==> src/rtl/clk_freq_monitor.sv <==
// rtl/clk_freq_monitor.sv - multi-channel clock rate / lock monitor, all logic in clk_ref domain
// Optional: CLK_FREQ_MONITOR_LOCK_GATE_EN discards windows in which a channel lost lock.
module clk_freq_monitor #(
   parameter int NCLK        = 4,
   parameter int CNT_W       = 16,
   parameter int RATE_W      = 32,
   parameter int GATE_W      = 32,
   parameter int UNLOCK_W    = 32,
   parameter int SYNC_STAGES = 2
) (
   input  logic                     clk_ref,
   input  logic                     aresetn,
   input  logic                     enable,
   input  logic [GATE_W-1:0]        gate_cycles,
   input  logic [NCLK*CNT_W-1:0]    test_cnt_gray,
   input  logic [NCLK-1:0]          locked,
   input  logic [NCLK*RATE_W-1:0]   thr_lo,
   input  logic [NCLK*RATE_W-1:0]   thr_hi,
   input  logic [NCLK-1:0]          clear,
   output logic [NCLK*RATE_W-1:0]   rate,
   output logic [NCLK*RATE_W-1:0]   rate_min,
   output logic [NCLK*RATE_W-1:0]   rate_max,
   output logic [NCLK-1:0]          rate_valid,
   output logic [NCLK-1:0]          alarm,
   output logic [NCLK-1:0]          alarm_sticky,
   output logic [NCLK*UNLOCK_W-1:0] unlocks,
   output logic [NCLK-1:0]          locked_sync
);

   typedef enum logic [1:0] {IDLE = 2'd0, PRIME = 2'd1, RUN = 2'd2} state_t;

   function automatic logic [CNT_W-1:0] gray2bin(input logic [CNT_W-1:0] g);
      logic [CNT_W-1:0] b;
      b[CNT_W-1] = g[CNT_W-1];
      for (int k = CNT_W-2; k >= 0; k--) b[k] = b[k+1] ^ g[k];
      return b;
   endfunction

   logic [SYNC_STAGES-1:0][NCLK*CNT_W-1:0] gray_sync;
   logic [SYNC_STAGES-1:0][NCLK-1:0]       lock_sync;
   logic [NCLK-1:0][CNT_W-1:0]             prev_bin, cur_bin, delta;
   logic [NCLK-1:0][RATE_W-1:0]            acc, acc_next, rate_q, min_q, max_q;
   logic [NCLK-1:0][UNLOCK_W-1:0]          unl_q;
   logic [NCLK-1:0]                        new_alarm, keep, upd, valid_q, alarm_q, sticky_q, fall;
   logic [GATE_W-1:0]                      gate_cnt, gate_q;
   logic [RATE_W:0]                        sum;
   state_t                                 state, state_nxt;
   logic                                   go, abort, tick, tick_run;

   assign go       = enable && (gate_cycles >= GATE_W'(2));
   assign abort    = !go || (gate_cycles != gate_q);
   assign tick     = (gate_cnt == gate_cycles - GATE_W'(1));
   assign tick_run = (state == RUN) && tick && !abort;
   assign upd      = keep & {NCLK{tick_run}};

   always_comb begin
      sum = '0;
      for (int i = 0; i < NCLK; i++) begin
         cur_bin[i]   = gray2bin(gray_sync[SYNC_STAGES-1][i*CNT_W +: CNT_W]);
         delta[i]     = cur_bin[i] - prev_bin[i];
         sum          = {1'b0, acc[i]} + (RATE_W+1)'(delta[i]);
         acc_next[i]  = sum[RATE_W] ? '1 : sum[RATE_W-1:0];
         new_alarm[i] = (acc_next[i] < thr_lo[i*RATE_W +: RATE_W]) ||
                        (acc_next[i] > thr_hi[i*RATE_W +: RATE_W]);
         fall[i]      = lock_sync[SYNC_STAGES-1][i] & ~lock_sync[SYNC_STAGES-2][i];
      end
   end

   always_comb begin
      state_nxt = state;
      case (state)
         IDLE:    if (go) state_nxt = PRIME;
         PRIME:   if (abort) state_nxt = IDLE; else if (tick) state_nxt = RUN;
         RUN:     if (abort) state_nxt = IDLE;
         default: state_nxt = IDLE;
      endcase
   end

   always_ff @(posedge clk_ref or negedge aresetn) begin
      if (!aresetn) begin
         state     <= IDLE;
         gate_cnt  <= '0;
         gate_q    <= '0;
         gray_sync <= '0;
         lock_sync <= '0;
         prev_bin  <= '0;
         acc       <= '0;
      end else begin
         state     <= state_nxt;
         gate_q    <= gate_cycles;
         gray_sync <= {gray_sync[SYNC_STAGES-2:0], test_cnt_gray};
         lock_sync <= {lock_sync[SYNC_STAGES-2:0], locked};
         prev_bin  <= cur_bin;
         // A window boundary folds the boundary cycle's delta into the result, so no edge is lost
         if (state == IDLE || abort || tick) begin
            gate_cnt <= '0;
            acc      <= '0;
         end else begin
            gate_cnt <= gate_cnt + GATE_W'(1);
            acc      <= acc_next;
         end
      end
   end

`ifdef CLK_FREQ_MONITOR_LOCK_GATE_EN
   logic [NCLK-1:0] lost, reprime;
   assign keep = ~(lost | ~lock_sync[SYNC_STAGES-1] | reprime);

   always_ff @(posedge clk_ref or negedge aresetn) begin
      if (!aresetn) begin
         lost    <= '0;
         reprime <= '0;
      end else if (state != RUN || abort) begin
         lost    <= '0;
         reprime <= '0;
      end else if (tick) begin
         reprime <= lost | ~lock_sync[SYNC_STAGES-1];
         lost    <= '0;
      end else begin
         lost    <= lost | ~lock_sync[SYNC_STAGES-1];
      end
   end
`else
   assign keep = '1;
`endif

   always_ff @(posedge clk_ref or negedge aresetn) begin
      if (!aresetn) begin
         valid_q  <= '0;
         rate_q   <= '0;
         min_q    <= '1;
         max_q    <= '0;
         alarm_q  <= '0;
         sticky_q <= '0;
         unl_q    <= '0;
      end else begin
         valid_q <= upd;
         for (int i = 0; i < NCLK; i++) begin
            if (upd[i]) begin
               rate_q[i]  <= acc_next[i];
               alarm_q[i] <= new_alarm[i];
            end
            if (clear[i] && upd[i])                     min_q[i] <= acc_next[i];
            else if (clear[i])                          min_q[i] <= '1;
            else if (upd[i] && acc_next[i] < min_q[i])  min_q[i] <= acc_next[i];
            if (clear[i] && upd[i])                     max_q[i] <= acc_next[i];
            else if (clear[i])                          max_q[i] <= '0;
            else if (upd[i] && acc_next[i] > max_q[i])  max_q[i] <= acc_next[i];
            if (upd[i] && new_alarm[i])                 sticky_q[i] <= 1'b1;
            else if (clear[i])                          sticky_q[i] <= 1'b0;
            if (fall[i] && clear[i])                    unl_q[i] <= UNLOCK_W'(1);
            else if (clear[i])                          unl_q[i] <= '0;
            else if (fall[i] && unl_q[i] != '1)         unl_q[i] <= unl_q[i] + UNLOCK_W'(1);
         end
      end
   end

   assign rate         = rate_q;
   assign rate_min     = min_q;
   assign rate_max     = max_q;
   assign rate_valid   = valid_q;
   assign alarm        = alarm_q;
   assign alarm_sticky = sticky_q;
   assign unlocks      = unl_q;
   assign locked_sync  = lock_sync[SYNC_STAGES-1];

endmodule

==> config.mk <==
export PLATFORM = ihp-sg13g2
export DESIGN_NAME = clk_freq_monitor
export DESIGN_NICKNAME = d
export VERILOG_FILES = /design/src/rtl/clk_freq_monitor.sv
export SDC_FILE = /design/constraint.sdc
export NUM_CORES = 2
export LEC_CHECK = 0
export BUFFER_PORTS_ARGS = -buffer_cell sg13g2_buf_2
export CAP_MARGIN = 20
export CELL_PAD_IN_SITES_DETAIL_PLACEMENT = 0
export CELL_PAD_IN_SITES_GLOBAL_PLACEMENT = 2
export CORE_ASPECT_RATIO = 0.9
export CORE_MARGIN = 24
export CORE_UTILIZATION = 42
export CTS_BUF_LIST = sg13g2_buf_4 sg13g2_buf_8
export CTS_CLUSTER_DIAMETER = 80
export DETAILED_ROUTE_END_ITERATION = 6
export GPL_ROUTABILITY_DRIVEN = 0
export PLACE_DENSITY = 0.95
export SKIP_CTS_REPAIR_TIMING = 1
export SLEW_MARGIN = 20
export SYNTH_ARGS = -nofsm -noshare
export SYNTH_HDL_FRONTEND = slang
export SYNTH_SLANG_ARGS = --single-unit
==> constraint.sdc <==
create_clock -name clk_ref -period 7.6 [get_ports clk_ref]
set_input_delay 2.28 -clock clk_ref [delete_from_list [all_inputs] [get_ports clk_ref]]
set_output_delay 2.28 -clock clk_ref [all_outputs]
set_load 0.005 [all_outputs]
# Word level (Yosys, flattened, before mapping)
# Index checks and enable logic that the tools add are counted.
totals:
  register_bits: 915
  out_inout_bits: 528
op_classes:
  addsub: 14
  order_cmp: 17
  n_eq_ne: 11
  mux: 55
  bitwise_logic: 68
  n_reduce_logical: 54
op_table:
  columns: ["operator", "count"]
  rows:
  - ["2-to-1 mux 32 bit", 41]
  - ["greater-than comparator 32 bit", 8]
  - ["less-than comparator 32 bit", 8]
  - ["adder 32 x 1 -> 32 bit, second input constant", 5]
  - ["adder 32 x 16 -> 33 bit", 4]
  - ["2-to-1 mux 128 bit", 1]
  - ["inequality test 32 bit, second input constant", 4]
  - ["subtractor 16 bit", 4]
  - ["bitwise XOR 1 bit", 60]
  - ["nonzero test 3 bit", 12]
  - ["equality test 32 bit", 1]
  - ["greater-or-equal comparator 32 x 2 -> 1 bit, second input constant", 1]
  - ["inequality test 32 bit", 1]
  - ["subtractor 32 x 1 -> 32 bit, second input constant", 1]
  - ["logical AND 1 bit", 27]
  - ["2-to-1 mux 1 bit", 8]
  - ["2-to-1 mux 2 bit", 4]
  - ["nonzero test 2 bit", 4]
  - ["logical OR 1 bit", 7]
  - ["case mux 2 bit (3 select lines)", 1]
  - ["bitwise AND 1 bit", 4]
  - ["inequality test 2 bit, second input constant", 2]
  - ["NOT 1 bit", 4]
  - ["inequality test 3 bit, second input constant", 1]
  - ["5 further kinds", 6]

# Depth between registers and ports, before layout
logic_depth:
  ltp_word: 23
  ltp_mapped: 48

# Least setup slack after synthesis
# Ideal clock, no wire load.
synth_path:
  path_kind: "input to register"
  start: "input gate_cycles[3]"
  end: "register min_q, in the netlist rate_min[17]"
  setup_ns: 0.129
  t_arrival_ns: 5.085
  required_time_ns: 7.471
  path_slack_ns: 2.386
  stages: 28
  path_buffers: 9
  cell_sequence: "buf_1 nor3_1 nand2b_1 buf_1 nor3_1 nand2_1 nor2b_1 buf_1 and2_1 buf_1 nand3_1 buf_1 nor3_1 xnor2_1 a21o_1 a22oi_1 or2_1 nor3_1 nand2_1 buf_4 inv_1 nand2_1 a221oi_1 buf_4 a221oi_1 buf_4 buf_4 o21ai_1"
synth_via:
  elab_chain_len: 8
synth_lines:
  columns: ["element", "line", "source"]
  rows:
  - ["start: declaration", "14", "input logic [GATE_W-1:0] gate_cycles,"]
  - ["parallel branches: the longest is 5 deep, another holds subtractor 32 x 1 -> 32 bit", null, null]
  - ["logical AND 1 bit (*)", "53", "assign tick_run = (state == RUN) && tick && !abort;"]
  - ["logical AND 1 bit (on tied branches)", "143, 145", null]
  - ["nonzero test 3 bit (no source line) or 2-to-1 mux 32 bit (tied branches)", null, null]
  - ["end signal: indexed assignment", "143", "if (clear[i] && upd[i]) min_q[i] <= acc_next[i];"]
  - ["end: declaration", "42", "logic [NCLK-1:0][RATE_W-1:0] acc, acc_next, rate_q, min_q, max_q;"]
# Mark *: on every way between the ends.
# A chain may end at the register's enable or synchronous reset.

# Final worst setup path
layout_path:
  start: "register gray_sync, in the netlist cur_bin[31]"
  end: "register max_q, in the netlist rate_max[57]"
layout_via:
  elab_chain_len: 21
layout_lines:
  columns: ["element", "line", "source"]
  rows:
  - ["start: declaration", "39", "logic [SYNC_STAGES-1:0][NCLK*CNT_W-1:0] gray_sync;"]
  - ["start signal: assignment", "91", "gray_sync <= {gray_sync[SYNC_STAGES-2:0], test_cnt_gray};"]
  - ["bitwise XOR 1 bit (15 in series)", "35", "for (int k = CNT_W-2; k >= 0; k--) b[k] = b[k+1] ^ g[k];"]
  - ["subtractor 16 bit (*)", "60", "delta[i] = cur_bin[i] - prev_bin[i];"]
  - ["adder 32 x 16 -> 33 bit (*)", "61", "sum = {1'b0, acc[i]} + (RATE_W+1)'(delta[i]);"]
  - ["2-to-1 mux 32 bit (*)", "62", "acc_next[i] = sum[RATE_W] ? '1 : sum[RATE_W-1:0];"]
  - ["greater-than comparator 32 bit or 2-to-1 mux 32 bit (tied branches)", "148", "else if (upd[i] && acc_next[i] > max_q[i]) max_q[i] <= acc_next[i];"]
  - ["logical AND 1 bit or 2-to-1 mux 32 bit (tied branches)", "148, 147", null]
  - ["nonzero test 3 bit (no source line) or 2-to-1 mux 32 bit (tied branches)", null, null]
  - ["end signal: indexed assignment", "146", "if (clear[i] && upd[i]) max_q[i] <= acc_next[i];"]
  - ["end: declaration", "42", null]
# Mark *: on every way between the ends. The rest lies on a longest branch, timed or not. The select of a mux whose other input is x is not followed.

==> impl_results.md <==
- Critical path data required time: between 7000 and 8000 ps
- Cell mode on critical path: sg13g2_buf_1
- Num CTS Buffers: 175
- Max-fanout violation count: 1
- Overall die height: around 570 um
- DRC violations left: 0
- Post-Syn Nets: just under 10000
- Number of nets with antenna violations after routing: 0
- Row count: about 140
- Area of the placeable core: 300500 um2
- Wire per inst: 36.17 um
- Max VDD drop: between 6 and 7 mV
- Floorplan die width: roughly 630 um
- Synthesis-to-finish area growth: 4.694%
- Die area: 358800 um2
- Fmax: about 0.14 GHz
- DR pass1 iterations: 7
- Violated checks: fanout limit
- Total track usage: 0.1219
- Number of ports placed on the die boundary: 891
- P_leak: between 10000 and 15000 nW
- Kind of capture point of the worst setup path: flip-flop
- Tapcells: 0
- Synthesized area: approximately 130000 um2
- Total grt overflow: 0
- Number of failing setup endpoints in the final timing report: 0
- Starting density of the core: 0.4242
- Source-to-sink clock delay at the later pin of the worst-skew pair: approximately 510 ps
- Slack of the worst reg-to-reg path: between 500 and 600 ps
- Core utilization of the finished layout: 0.4441
- Data arrival time of the critical path: roughly 7400 ps
- Leading cell type in the layout, fill and taps excluded: sg13g2_nor2_1
- Initial DRC count: ~4500
- Number of global-route vias before repair: 66170
- Post-route clock skew: roughly 22 ps
- P per Cell Area: between 100 and 150 nW/um2
- RSZ-0062 raised after global routing: no
- Number of endpoints with negative hold slack in the final report: 0
- Final-layout setup total negative slack: 0 ps
- Number of cells on the critical path: 34
- Worst setup path start: cur_bin[31]
- Clk pin slew, worst setup/hold paths: 30 ps
- Distinct cell type count of the synthesized netlist: 39
- Pins over their slew limit: 0
- Reg2Reg Depth: 34
- Cell depth of the worst hold path: 0
- Largest delay contributor family on the critical path: simple AND/OR/NAND/NOR gates
- Number of warnings issued by yosys: 1
- Critical path peak fanout: 8
- Worst Setup Path Type: reg2reg
- Number of instances in the synthesized netlist: about 9400
- Placed inst area: 128600 um2
- Part of the cycle the worst path needs: 0.9247
- Transition at the pin with the smallest max-transition slack: ~840 ps
- DP HPWL: around 290 mm
- Number of nets in the layout: a little over 10000
- Share of final-layout standard cells stronger than drive strength 1: 0.1197
- Time the worst path needs with I/O delays and setup: between 7000 and 8000 ps
- Seq/Total Area, Yosys: 0.3516
- CTS HTree Levels: 5
- Hold Crit Start: gray_sync[57]
- Average size of a mapped cell: between 10 and 15 um2
- Number of cells after detailed placement: approximately 9600
- Startpoint of the worst-slack reg-to-reg timing path: cur_bin[31]
- Highest-count cells in the layout ignoring fill and taps: sg13g2_nor2_1, sg13g2_dfrbpq_1, sg13g2_buf_2
- TritonCTS clock tree: done
- Final Instance Count excl. Fillers: between 9000 and 10000
- Clock buffer depth: 4
- Critical Path Max Stage Delay: around 440 ps
- Largest net degree at the start of global routing: 17
- Sinks on Clock Net: between 900 and 1000
- Final worst hold slack: approximately 180 ps
- Flops & latches, synth: 915
- Average vias per placed instance: 6.896
- Slowest-stage cell, CP: sg13g2_a221oi_1
- Wire length after detailed routing: 355.1 mm
- Total vias in the final route: about 68000
- Total of buffers placed on input and output ports: just under 900
- Relative max-transition margin: 0.6646
- Final instance area: about 130000 um2
- Wire length of the first global-routing pass: roughly 510 mm
- Run status: finished with violations
- Startpoint type of the worst setup path: flip-flop
- Number of antenna violations at the first check in global routing: 17
- Max-cap viol count: 0
- Clk Tree Root Cell: sg13g2_buf_8
- Sum of buffers and inverters on the critical path: 9
- Tightest Hold Check Type: reg2reg
==> where the power goes <==
| group | total [mW] | switching (mW) | internal [mW] |
|---|---|---|---|
| logic | 8.34 | 5.36 | 2.98 |
| clock network | 3.25 | 1.44 | 1.81 |
| registers | 7.08 | 0.241 | 6.83 |
==> metal layers <==
| metal | vias up | global-route usage | wire, um |
|---|---|---|---|
| Metal1 | 32860 | - | - |
| Metal2 | 32250 | 0.2797 | 169600 |
| Metal3 | 2536 | 0.2063 | 164800 |
| Metal4 | 63 | 0.007687 | 19780 |
| Metal5 | - | 0.0006900 | 1021 |
==> layout make-up <==
| class | count | area (um2) |
|---|---|---|
| inverters | 533 | 2981 |
| clock buffers | 184 | 4340 |
| multi-input cells | 6542 | 67630 |
| clock inverters | 28 | 225.0 |
| repair buffers | 1608 | 13410 |
| fillers | 18540 | 167100 |
| diodes | 9 | 48.99 |
| flip-flops and latches | 915 | 44820 |
==> sequential cells by signal (all words and copies together), names as in the netlist, 32 cells and up <==
name,flops
acc,128
gate_cnt,32
gate_q,32
gray_sync,124
prev_bin,64
rate,128
rate_max,128
rate_min,128
unlocks,128
==> logic make-up after synthesis <==
group / after synthesis / share of synthesized area
and+or+nand+nor: 3685 / 0.2553
buffers and inverters: 1895 / 0.1180
AOI/OAI and AO/OA: 1787 / 0.1440
DFF: 915 / 0.3516
xor gates and xnor gates: 748 / 0.08517
muxes: 322 / 0.04585
==> stage by stage <==
stage          power, mW  setup WS (ps)
6_report           18.67          572.0
5_1_grt            19.72          4.172
4_1_cts            18.52          91.43
3_5_place_dp       15.28          121.0
3_3_place_gp       15.15          243.4
2_1_floorplan      13.63           2386
==> cell usage after synthesis <==
| cell | number | area, um2 |
|---|---|---|
| sg13g2_or4_1 | 40 | 580.6 |
| sg13g2_nor4_2 | 8 | 174.2 |
| sg13g2_nor2b_1 | 119 | 1080 |
| sg13g2_buf_8 | 45 | 1061 |
| sg13g2_nand2_1 | 707 | 5131 |
| sg13g2_or3_1 | 77 | 978.0 |
| sg13g2_a21o_1 | 175 | 2223 |
| sg13g2_xor2_1 | 221 | 3208 |
| sg13g2_mux2_1 | 321 | 5824 |
| sg13g2_nand2b_1 | 152 | 1379 |
| sg13g2_mux2_2 | 1 | 19.96 |
| sg13g2_a21oi_1 | 466 | 4228 |
| sg13g2_a22oi_1 | 206 | 2235 |
| sg13g2_nand4_1 | 219 | 2384 |
| sg13g2_nand2_2 | 1 | 10.89 |
| sg13g2_inv_4 | 8 | 87.09 |
| sg13g2_buf_16 | 4 | 181.4 |
| sg13g2_buf_2 | 227 | 2059 |
| sg13g2_a21oi_2 | 15 | 217.7 |
| sg13g2_nor3_2 | 8 | 130.6 |
| sg13g2_nor2_1 | 967 | 7018 |
| sg13g2_nor4_1 | 157 | 1709 |
| sg13g2_or2_1 | 96 | 870.9 |
| sg13g2_dfrbpq_1 | 915 | 44820 |
| sg13g2_and4_1 | 48 | 696.7 |
| sg13g2_buf_4 | 121 | 1756 |
| sg13g2_xnor2_1 | 527 | 7650 |
| sg13g2_inv_2 | 6 | 43.55 |
| sg13g2_o21ai_1 | 730 | 6623 |
| sg13g2_nor2_2 | 1 | 10.89 |
| sg13g2_and3_1 | 76 | 965.3 |
| sg13g2_and2_1 | 220 | 1996 |
| sg13g2_inv_8 | 2 | 36.29 |
| sg13g2_nand3_1 | 425 | 3856 |
| sg13g2_nor3_1 | 288 | 2613 |
| sg13g2_nand3b_1 | 76 | 965.3 |
| sg13g2_inv_1 | 517 | 2814 |
| sg13g2_buf_1 | 965 | 7004 |
| sg13g2_a221oi_1 | 195 | 2830 |
==> final timing paths <==
check,endpoint
max,rate_max[57]
min in group asynchronous,rate[50]
max reg2reg,rate_max[57]
min reg2reg,gray_sync[121]
min,gray_sync[121]
max in group asynchronous,unlocks[81]
Power figures use the tool's default switching activity.
